$ cat src/rtl/ltc2333_read_if.sv
// AXI-Stream beat bundle for the LTC2333 capture path.
// master drives data/valid/last; slave returns ready.
interface ltc2333_read_if;
  logic [31:0] m_axis_tdata;
  logic        m_axis_tvalid;
  logic        m_axis_tready;
  logic        m_axis_tlast;

  modport master (output m_axis_tdata, output m_axis_tvalid, output m_axis_tlast,
                  input  m_axis_tready);
  modport slave  (input  m_axis_tdata, input  m_axis_tvalid, input  m_axis_tlast,
                  output m_axis_tready);
endinterface

$ cat src/rtl/ltc2333_read.sv
// LTC2333 readout capture: synchronizes scko/sdo per lane, deserializes 24-bit words,
// buffers them per lane and streams tagged beats in interleaved lane order.
//
// state   | meaning
// IDLE    | waiting for frame_start, scko edges ignored
// CAPTURE | lanes shifting in words, beats streamed as they become available
// DRAIN   | all words captured, emitting the remaining beats
module ltc2333_read #(
  parameter int N_LANES     = 2,
  parameter int WORD_BITS   = 24,
  parameter int MAX_WORDS   = 8,
  parameter int SYNC_STAGES = 2
) (
  input  logic               clk,
  input  logic               reset,
  input  logic               frame_start,
  input  logic [3:0]         n_words,
  input  logic [N_LANES-1:0] scko,
  input  logic [N_LANES-1:0] sdo,
  input  logic               clear_status,
  ltc2333_read_if.master     axis,
  output logic               busy,
  output logic               frame_done,
  output logic               extra_edge_err,
  output logic               start_err
);
  localparam int WIDX_W = $clog2(MAX_WORDS);
  localparam int WCNT_W = WIDX_W + 1;
  localparam int BIT_W  = $clog2(WORD_BITS);
  localparam int LANE_W = (N_LANES > 1) ? $clog2(N_LANES) : 1;

  typedef enum logic [1:0] {IDLE, CAPTURE, DRAIN} state_t;
  state_t state_q, state_d;

  logic [SYNC_STAGES-1:0][N_LANES-1:0] scko_pipe, sdo_pipe;
  logic [N_LANES-1:0] scko_prev, scko_s, sdo_s, edge_det;
  logic [N_LANES-1:0] lane_done, cap_edge, extra_edge;

  logic [WORD_BITS-1:0] shift_q   [N_LANES];
  logic [WORD_BITS-1:0] wr_data_q [N_LANES];
  logic [BIT_W-1:0]     bit_cnt_q [N_LANES];
  logic [WCNT_W-1:0]    word_cnt_q[N_LANES];
  logic [N_LANES-1:0]   wr_pend_q;
  logic [WORD_BITS-1:0] buf_mem   [N_LANES][MAX_WORDS];

  logic [WCNT_W-1:0] n_q, n_eff;
  logic [3:0]        frame_cnt_q;
  logic [LANE_W-1:0] rd_lane_q;
  logic [WIDX_W-1:0] rd_word_q;
  logic              issued_all_q;
  logic              tvalid_q, tlast_q;
  logic [31:0]       tdata_q;

  logic                 start_frame, all_done, avail_buf, avail_byp, load, rd_last;
  logic [WORD_BITS-1:0] rd_data;

  assign scko_s      = scko_pipe[SYNC_STAGES-1];
  assign sdo_s       = sdo_pipe[SYNC_STAGES-1];
  assign edge_det    = scko_s & ~scko_prev;
  assign start_frame = frame_start && (state_q == IDLE);

  always_comb begin
    lane_done  = '0;
    cap_edge   = '0;
    extra_edge = '0;
    for (int l = 0; l < N_LANES; l++) begin
      lane_done[l]  = (word_cnt_q[l] == n_q);
      cap_edge[l]   = edge_det[l] && (state_q != IDLE) && !lane_done[l];
      extra_edge[l] = edge_det[l] && (state_q != IDLE) && lane_done[l];
    end
  end
  assign all_done = &lane_done;

  always_comb begin
    n_eff = WCNT_W'(n_words);
    if (n_words == 4'd0 || 32'(n_words) > MAX_WORDS) n_eff = WCNT_W'(MAX_WORDS);
  end

  always_ff @(posedge clk or posedge reset) begin
    if (reset) begin
      scko_pipe <= '0;
      sdo_pipe  <= '0;
      scko_prev <= '0;
    end else begin
      scko_pipe <= {scko_pipe[SYNC_STAGES-2:0], scko};
      sdo_pipe  <= {sdo_pipe[SYNC_STAGES-2:0], sdo};
      scko_prev <= scko_s;
    end
  end

  // Completed word is latched on its last edge and committed to the buffer one cycle later.
  always_ff @(posedge clk or posedge reset) begin
    if (reset) begin
      wr_pend_q <= '0;
      for (int l = 0; l < N_LANES; l++) begin
        shift_q[l]    <= '0;
        wr_data_q[l]  <= '0;
        bit_cnt_q[l]  <= '0;
        word_cnt_q[l] <= '0;
      end
    end else begin
      for (int l = 0; l < N_LANES; l++) begin
        if (start_frame) begin
          bit_cnt_q[l]  <= '0;
          word_cnt_q[l] <= '0;
          wr_pend_q[l]  <= 1'b0;
        end else begin
          wr_pend_q[l] <= 1'b0;
          if (wr_pend_q[l]) word_cnt_q[l] <= word_cnt_q[l] + WCNT_W'(1);
          if (cap_edge[l]) begin
            shift_q[l] <= {shift_q[l][WORD_BITS-2:0], sdo_s[l]};
            if (bit_cnt_q[l] == BIT_W'(WORD_BITS-1)) begin
              bit_cnt_q[l] <= '0;
              wr_pend_q[l] <= 1'b1;
              wr_data_q[l] <= {shift_q[l][WORD_BITS-2:0], sdo_s[l]};
            end else begin
              bit_cnt_q[l] <= bit_cnt_q[l] + BIT_W'(1);
            end
          end
        end
      end
    end
  end

  always_ff @(posedge clk) begin
    for (int l = 0; l < N_LANES; l++)
      if (wr_pend_q[l]) buf_mem[l][word_cnt_q[l][WIDX_W-1:0]] <= wr_data_q[l];
  end

  // A word being committed this cycle is forwarded so the beat appears the next cycle.
  assign avail_buf = word_cnt_q[rd_lane_q] > {1'b0, rd_word_q};
  assign avail_byp = wr_pend_q[rd_lane_q] && (word_cnt_q[rd_lane_q] == {1'b0, rd_word_q});
  assign rd_data   = avail_buf ? buf_mem[rd_lane_q][rd_word_q] : wr_data_q[rd_lane_q];
  assign rd_last   = (rd_lane_q == LANE_W'(N_LANES-1)) && ({1'b0, rd_word_q} == n_q - WCNT_W'(1));
  assign load      = (state_q != IDLE) && !issued_all_q && (avail_buf || avail_byp) &&
                     (!tvalid_q || axis.m_axis_tready);
  assign frame_done = tvalid_q && axis.m_axis_tready && tlast_q;

  always_ff @(posedge clk or posedge reset) begin
    if (reset) begin
      n_q          <= '0;
      frame_cnt_q  <= '0;
      rd_lane_q    <= '0;
      rd_word_q    <= '0;
      issued_all_q <= 1'b0;
      tvalid_q     <= 1'b0;
      tlast_q      <= 1'b0;
      tdata_q      <= '0;
    end else begin
      if (start_frame) begin
        n_q          <= n_eff;
        rd_lane_q    <= '0;
        rd_word_q    <= '0;
        issued_all_q <= 1'b0;
      end else if (load) begin
        if (rd_last) issued_all_q <= 1'b1;
        if (rd_lane_q == LANE_W'(N_LANES-1)) begin
          rd_lane_q <= '0;
          rd_word_q <= rd_word_q + WIDX_W'(1);
        end else begin
          rd_lane_q <= rd_lane_q + LANE_W'(1);
        end
      end
      if (load) begin
        tvalid_q <= 1'b1;
        tlast_q  <= rd_last;
        tdata_q  <= {frame_cnt_q, rd_lane_q, rd_word_q, rd_data};
      end else if (axis.m_axis_tready) begin
        tvalid_q <= 1'b0;
        tlast_q  <= 1'b0;
      end
      if (frame_done) frame_cnt_q <= frame_cnt_q + 4'd1;
    end
  end

  always_ff @(posedge clk or posedge reset) begin
    if (reset) begin
      state_q        <= IDLE;
      extra_edge_err <= 1'b0;
      start_err      <= 1'b0;
    end else begin
      state_q        <= state_d;
      extra_edge_err <= (|extra_edge) || (extra_edge_err && !clear_status);
      start_err      <= (frame_start && state_q != IDLE) || (start_err && !clear_status);
    end
  end

  // The final handshake can land while still in CAPTURE when the last word is forwarded.
  always_comb begin
    state_d = state_q;
    case (state_q)
      IDLE:    if (frame_start) state_d = CAPTURE;
      CAPTURE: if (frame_done) state_d = IDLE;
               else if (all_done) state_d = DRAIN;
      DRAIN:   if (frame_done) state_d = IDLE;
      default: state_d = IDLE;
    endcase
  end

  assign busy               = (state_q != IDLE);
  assign axis.m_axis_tvalid = tvalid_q;
  assign axis.m_axis_tdata  = tdata_q;
  assign axis.m_axis_tlast  = tlast_q;
endmodule

$ cat src/flat_wrapper.sv
// flat-port wrapper written by rule: the top's interface ports become plain ports
module ltc2333_read_flat 
#(
  parameter int N_LANES     = 2,
  parameter int WORD_BITS   = 24,
  parameter int MAX_WORDS   = 8,
  parameter int SYNC_STAGES = 2
)
  (clk, reset, frame_start, n_words, scko, sdo, clear_status, busy, frame_done, extra_edge_err, start_err, axis_m_axis_tdata, axis_m_axis_tvalid, axis_m_axis_tlast, axis_m_axis_tready);
  ltc2333_read_if axis_i ();
  input  logic clk;
  input  logic reset;
  input  logic frame_start;
  input  logic [3:0] n_words;
  input  logic [N_LANES-1:0] scko;
  input  logic [N_LANES-1:0] sdo;
  input  logic clear_status;
  output logic busy;
  output logic frame_done;
  output logic extra_edge_err;
  output logic start_err;
  output wire logic [$bits(axis_i.m_axis_tdata)-1:0] axis_m_axis_tdata;
  output wire logic [$bits(axis_i.m_axis_tvalid)-1:0] axis_m_axis_tvalid;
  output wire logic [$bits(axis_i.m_axis_tlast)-1:0] axis_m_axis_tlast;
  input wire logic [$bits(axis_i.m_axis_tready)-1:0] axis_m_axis_tready;
  assign axis_m_axis_tdata = axis_i.m_axis_tdata;
  assign axis_m_axis_tvalid = axis_i.m_axis_tvalid;
  assign axis_m_axis_tlast = axis_i.m_axis_tlast;
  assign axis_i.m_axis_tready = axis_m_axis_tready;
  ltc2333_read #(.N_LANES(N_LANES), .WORD_BITS(WORD_BITS), .MAX_WORDS(MAX_WORDS), .SYNC_STAGES(SYNC_STAGES)) u_core (.clk(clk), .reset(reset), .frame_start(frame_start), .n_words(n_words), .scko(scko), .sdo(sdo), .clear_status(clear_status), .axis(axis_i), .busy(busy), .frame_done(frame_done), .extra_edge_err(extra_edge_err), .start_err(start_err));
endmodule
$ cat config.mk
export PLATFORM = ihp-sg13g2
export DESIGN_NAME = ltc2333_read_flat
export DESIGN_NICKNAME = d
export VERILOG_FILES = /design/src/rtl/ltc2333_read_if.sv /design/src/rtl/ltc2333_read.sv /design/src/flat_wrapper.sv
export SDC_FILE = /design/constraint.sdc
export NUM_CORES = 1
export LEC_CHECK = 0
export ABC_AREA = 1
export CAP_MARGIN = 5
export CORE_ASPECT_RATIO = 1.2
export CORE_MARGIN = 30
export CORE_UTILIZATION = 59
export DETAILED_ROUTE_END_ITERATION = 7
export DONT_BUFFER_PORTS = 1
export PLACE_DENSITY = 0.79
export SLEW_MARGIN = 25
export SYNTH_ARGS = -nofsm -noshare
export SYNTH_HDL_FRONTEND = slang
export SYNTH_SLANG_ARGS = --single-unit
export TNS_END_PERCENT = 20
$ cat constraint.sdc
create_clock -name clk -period 5.5 [get_ports clk]
set_input_delay 0.825 -clock clk [delete_from_list [all_inputs] [get_ports clk]]
set_output_delay 0.825 -clock clk [all_outputs]
set_load 0.05 [all_outputs]
==> results.toml, run 1 <==
[setup_path]
worstSetupPathType = "flop to flop"
r2r.worst_path.cells = 14
arrival_ps = 2610
end_kind = "flop"
crit_required_ps = 5700
path_max_fanout = 8
cp-start-kind = "flop"

[global_routing]
grt_pass1_wl_um = 150000
grt_pass1_vias = 20632
grt_max_degree = 17
grt.busiest_layer = "Metal2"
globalRoutemetal2Util = 0.280
antenna_found_initial = 0
grtUsagemetal3 = 0.162
grt_util_metal4 = 0.00593
overflow = 0
grt_usage = 0.109

[hold_path]
hold_path.class = "flop to flop"
whs_path_depth = 0

[detailed_routing]
routedWlPerCell_um = 29.2
vias = 21626
finalWirelength_um = 98400
ant_nets = 0
drt_pre_antenna_iters = 5
drc = 0
first_iter_violations = 1653
avgViaCountPerCell = 6.42

[clock_tree]
ctsHoldBuffers = 0
h-tree-depth = 4
cts_resized = 0
clk_path_buf_depth = 3
post-cts-setup-buffers = 0
cts_tree = "done"
cts.reportedPaths.clkPinSlew_ps = 20
cts_sinks = 559
cts_root_buf = "buf_16"
clock_latency_ps = 320
cts-buffers-inserted = 87

[timing]
skew_ps = 9.53
tightestPinTransition_ps = 479
timing_hold_violations_final = 0
min_period_ps = 2400
setup_viol = 0
period_share = 0.437
slew_headroom = 0.809
grt_setup_unrepaired = "no"
max_freq_mhz = 416
maxSlewViolCount = 0
tns_ps = 0
drv_fanout = 1

[pwr]
peakVddDrop_mv = 10.7
leakage_nw = 1900
p_total_mw = 11.3
pwr_density_cell_mw_per_mm2 = 212

[synthesis]
synth-seq-area-share = 0.589
ys_ff_latch = 559
synth.cell_area_mm2 = 0.0465
netlist_instances = 2813
yosys_warnings = 1
synth_area_per_cell_um2 = 16.5
synthDistinctLibCells = 34

[placed_design]
io_buffers = 0
place_hpwl_um = 75100
gp_congestion = 0.534
postPlaceCellArea_mm2 = 0.0489

[cells_and_area]
layout_common_cells = "768 x nand2_1, 559 x dfrbpq_1, 525 x o21ai_1, 384 x tiehi, 289 x buf_1"
drive_gt1_frac = 0.0371
final_common_cell = "nand2_1"
fin_area_mm2 = 0.0533
diodes = 0
area_growth_pct = 14.7
nets = 3372

[run]
maxCapViolCount = 0

[status]
violations = "fanout limit"
status = "finished with violations"

[die]
num_rows = 81
n_tap_cell = 0
die-area_mm2 = 0.116
start_util = 0.594
dieWidth_um = 316
pin_count = 51
core_area_mm2 = 0.0783
die_h_um = 368
==> logic make-up (layout without fill, tap and decap cells) <==
logic type                after synthesis  count (layout)  synth area share
and+or+nand+nor                      1126            1126             0.189
AOI/OAI and AO/OA                     711             711             0.141
buffers and inverters                 400             572            0.0760
other                                   1             384          0.000156
xor gates and xnor gates               14              14           0.00437
DFF                                   559             559             0.589
muxes                                   2               2          0.000780
==> power by group <==
part / switching (mW) / total [mW] / internal, mW
sequential: 0.265 / 6.08 / 5.81
clock: 1.22 / 3.78 / 2.56
combinational: 1.05 / 1.42 / 0.377
total: 2.54 / 11.3 / 8.75
==> path summary, 6_finish.rpt <==
| check | startpoint | end | slack [ps] |
|---|---|---|---|
| min in group asynchronous | reset | u_core.frame_cnt_q[0]$_DFFE_PP0P_ | 810 |
| max in group asynchronous | reset | u_core.shift_q[26]$_DFFE_PP0P_ | 3570 |
| setup / recovery | u_core.rd_word_q[1]$_DFFE_PP0P_ | u_core.axis.m_axis_tdata[10]$_DFFE_PP0P_ | 3100 |
| hold / removal | u_core.sdo_pipe[0]$_DFF_PP0_ | u_core.sdo_s[0]$_DFF_PP0_ | 190 |
| hold reg to reg | u_core.sdo_pipe[0]$_DFF_PP0_ | u_core.sdo_s[0]$_DFF_PP0_ | 190 |
| setup reg to reg | u_core.rd_word_q[1]$_DFFE_PP0P_ | u_core.axis.m_axis_tdata[10]$_DFFE_PP0P_ | 3100 |
==> registers in the layout (all words and copies together), names as in the netlist <==
register / cells
u_core.wr_data_q: 48
u_core.sdo_pipe: 2
u_core.state_q: 2
u_core.buf_mem: 384
u_core.axis.m_axis_tvalid: 1
u_core.frame_cnt_q: 4
u_core.shift_q: 46
u_core.axis.m_axis_tlast: 1
u_core.issued_all_q: 1
u_core.axis.m_axis_tdata: 32
u_core.extra_edge_err: 1
u_core.rd_word_q: 3
u_core.sdo_s: 2
u_core.scko_pipe: 2
u_core.scko_s: 2
u_core.n_q: 4
u_core.word_cnt_q: 8
u_core.start_err: 1
u_core.scko_prev: 2
u_core.bit_cnt_q: 10
u_core.rd_lane_q: 1
u_core.wr_pend_q: 2
==> cell usage after synthesis <==
cell type / instances / share of area
nand2_1: 768 / 0.12
dfrbpq_1: 559 / 0.59
o21ai_1: 525 / 0.10
inv_1: 176 / 0.021
nand3_1: 156 / 0.030
a21oi_1: 120 / 0.023
nor2_1: 89 / 0.014
buf_2: 80 / 0.016
buf_1: 77 / 0.012
a22oi_1: 63 / 0.015
buf_4: 35 / 0.011
nand4_1: 32 / 0.0075
nand2b_1: 26 / 0.0051
nor3_1: 20 / 0.0039
buf_8: 17 / 0.0086
xnor2_1: 14 / 0.0044
nand2_2: 12 / 0.0028
nor2b_1: 10 / 0.0020
buf_16: 6 / 0.0059
inv_2: 5 / 0.00078
nor2_2: 4 / 0.00094
a21o_1: 2 / 0.00055
and3_1: 2 / 0.00055
inv_4: 2 / 0.00047
mux2_1: 2 / 0.00078
nand3b_1: 2 / 0.00055
nor2b_2: 2 / 0.00055
a221oi_1: 1 / 0.00031
inv_16: 1 / 0.00074
inv_8: 1 / 0.00039
nor3_2: 1 / 0.00035
nor4_1: 1 / 0.00023
or2_1: 1 / 0.00020
tiehi: 1 / 0.00016
==> metrics by stage <==
step / setup WS [ps] / hold slack, ps / cells / util
CTS: 3170 / 194 / 3368 / 0.681
global placement: 3310 / 184 / 3270 / 0.625
floorplan: 1490 / 184 / 3196 / -
finish: 3100 / 193 / 3368 / 0.681
detailed placement: 3180 / 186 / 3270 / 0.625
global route: 2940 / 200 / 3368 / 0.681
==> worst max-delay path: stages, from the launching register on <==
cell	delay, ps
dfrbpq_1	310
inv_4	50
nor2_1	200
buf_1	200
buf_1	240
buf_1	210
buf_1	210
buf_1	200
buf_1	210
nand2_1	80
nand4_1	60
nand3_1	110
nand3_1	70
nand3_1	80
nand2_1	40
==> cell type report <==
type	instances	area, µm²
Clock buffer	97	4400
Clock inverter	1	5.44
Fill cell	3543	25000
Inverter	185	1070
Multi-Input combinational cell	1853	15600
Sequential cell	559	27400
Tie cell	384	2790
Timing Repair Buffer	289	2100
==> metal layers <==
layer   wire, µm  part of all wire
Metal3     40900              0.42
Metal4      6760             0.069
Metal2     50700              0.51
Metal5        61           0.00062
No activity file was read; power rests on OpenSTA's default activity.
==> inputs of run 2 (changes only) <==
--- a/config.mk
+++ b/config.mk
@@ -5,7 +5,7 @@
 export SDC_FILE = /design/constraint.sdc
 export NUM_CORES = 1
 export LEC_CHECK = 0
-export ABC_AREA = 1
+export ABC_AREA = 0
 export CAP_MARGIN = 5
 export CORE_ASPECT_RATIO = 1.2
 export CORE_MARGIN = 30
==> constraint.sdc (replaced) <==
create_clock -name clk -period 2.4 [get_ports clk]
set_input_delay 0.36 -clock clk [delete_from_list [all_inputs] [get_ports clk]]
set_output_delay 0.36 -clock clk [all_outputs]
set_load 0.05 [all_outputs]
==> results.toml, run 2 <==
[die]
die_h_um = 366
pin_count = 51
dieWidth_um = 315
die-area_mm2 = 0.116
core_area_mm2 = 0.0771
start_util = 0.599
num_rows = 80
n_tap_cell = 0

[setup_path]
cp-start-kind = "flop"
crit_required_ps = 2610
end_kind = "flop"
arrival_ps = 2150
worstSetupPathType = "flop to flop"
path_max_fanout = 8

[pwr]
peakVddDrop_mv = 9.38
pwr_density_cell_mw_per_mm2 = 441
leakage_nw = 1900

[cells_and_area]
largest_register_ffs = 384
drive_gt1_frac = 0.0585
layout_common_cells = "559 x dfrbpq_1, 501 x mux2_1, 384 x tiehi, 209 x buf_1, 117 x mux4_1"
final_common_cell = "dfrbpq_1"
area_growth_pct = 15.0
diodes = 0
nets = 2225

[timing]
slew_headroom = 0.714
setup_ws_ps = 457
tns_ps = 0
timing_hold_violations_final = 0
setup_viol = 0
worst_hold_slack_ps = 69.0
grt_setup_unrepaired = "no"
skew_ps = 10.8
tightestPinTransition_ps = 717
period_share = 0.810
drv_fanout = 1
min_period_ps = 1940
max_freq_mhz = 515
maxSlewViolCount = 0

[synthesis]
synthTopCellsByArea = "dfrbpq_1 59%, mux2_1 20%, mux4_1 9.7%"
yosysTopAreaCell = "dfrbpq_1"
synthSimpleGateAreaFrac = 0.0364
synth.cell_area_mm2 = 0.0462
synth-seq-area-share = 0.593
synthMuxAreaShare = 0.294
synth_comb_area_leader = "multiplexers"
synthDistinctLibCells = 38
yosys_warnings = 1
synth_area_per_cell_um2 = 27.1
synth_xor_area_frac = 0.00881
ys_ff_latch = 559
yosysMostFrequentCell = "dfrbpq_1"
netlist_instances = 1701
synth_commonest_cells = "559 x dfrbpq_1, 501 x mux2_1, 117 x mux4_1"
synth_compound_area_frac = 0.0194
post-synth-top-area-fraction = 0.593
ys.flop_type = "dfrbpq_1"

[clock_tree]
cts_resized = 0
cts_sinks = 559
clock_latency_ps = 330
cts-buffers-inserted = 87
cts_root_buf = "buf_16"
clk_path_buf_depth = 3
cts.reportedPaths.clkPinSlew_ps = 20
post-cts-setup-buffers = 0
h-tree-depth = 4
cts_tree = "done"

[hold_path]
hold_path.class = "input port to flop"

[status]
violations = "fanout limit"
status = "finished with violations"

[global_routing]
overflow = 0
antenna_found_initial = 0
grt_pass1_wl_um = 121000
grt_usage = 0.0906
grt_max_degree = 17
grt_pass1_vias = 15446

[run]
maxCapViolCount = 0

[placed_design]
io_buffers = 0
dp_slack_ps = 534
gp_congestion = 0.478
place_hpwl_um = 59300

[detailed_routing]
finalWirelength_um = 80600
ant_nets = 0
avgViaCountPerCell = 6.51
first_iter_violations = 694
drt_pre_antenna_iters = 5
vias = 14455
routedWlPerCell_um = 36.3
drc = 0
## run 2: per-stage QoR
step / util / instance area, µm² / instances / total power [mW]
detailed placement: 0.631 / 48600 / 2120 / 14.8
CTS: 0.688 / 53100 / 2218 / 23.4
floorplan: - / 48900 / 2084 / 14.5
global placement: 0.631 / 48600 / 2120 / 14.7
global route: 0.689 / 53100 / 2221 / 23.9
finish: 0.689 / 53100 / 2221 / 23.4
## run 2: worst max-delay path, cell delays in order (launching register included)
cell and delay (ps):
dfrbpq_1 300, inv_1 300, nor2_2 100, o21ai_1 220, a21oi_2 140, a21oi_2 260
buf_1 280, mux2_1 210
## run 2: what timing repair did
item,CTS,global route
endpoints found under the hold margin,0,3
endpoints found under the setup margin,0,0
hold buffers,0,3
## run 2: power breakdown
part | switching [mW] | internal [mW] | total [mW]
registers | 0.348 | 13.4 | 13.7
logic | 0.525 | 0.468 | 0.993
clock network | 2.81 | 5.86 | 8.68
## run 2: worst paths after layout
| check | startpoint | end | slack (ps) | cells after the start |
|---|---|---|---|---|
| min reg2reg | u_core.scko_pipe[1]$_DFF_PP0_ | u_core.scko_s[1]$_DFF_PP0_ | 190 | 0 |
| min | sdo[0] | u_core.sdo_pipe[0]$_DFF_PP0_ | 70 | 0 |
| min in group asynchronous | reset | u_core.shift_q[45]$_DFFE_PP0P_ | 400 | 2 |
| max | u_core.rd_word_q[2]$_DFFE_PP0P_ | u_core.axis.m_axis_tdata[24]$_DFFE_PP0P_ | 460 | 7 |
| max in group asynchronous | reset | u_core.wr_data_q[15]$_DFFE_PP0P_ | 1340 | 4 |
| max reg2reg | u_core.rd_word_q[2]$_DFFE_PP0P_ | u_core.axis.m_axis_tdata[24]$_DFFE_PP0P_ | 460 | 7 |
## run 2: cells by family after synthesis
logic type,Yosys count
mux,620
xor+xnor,28
other cells,1
compound gates,80
flops,559
simple gates,184
buf+inv,229
## run 2: layout make-up
class,instances,area [µm²]
inverters,41,229
clock buffers,97,4400
multi-input cells,912,16600
fillers,3084,24000
flip-flops and latches,559,27400
repair buffers,227,1720
tie cells,384,2790
clock inverters,1,5.44
## run 2: per-layer routing
layer	global-route usage	vias up	wire length [µm]
Metal1	-	7333	-
Metal2	0.228	6827	44100
Metal3	0.140	295	34400
Metal4	0.00332	0	2160
Metal5	0	-	0
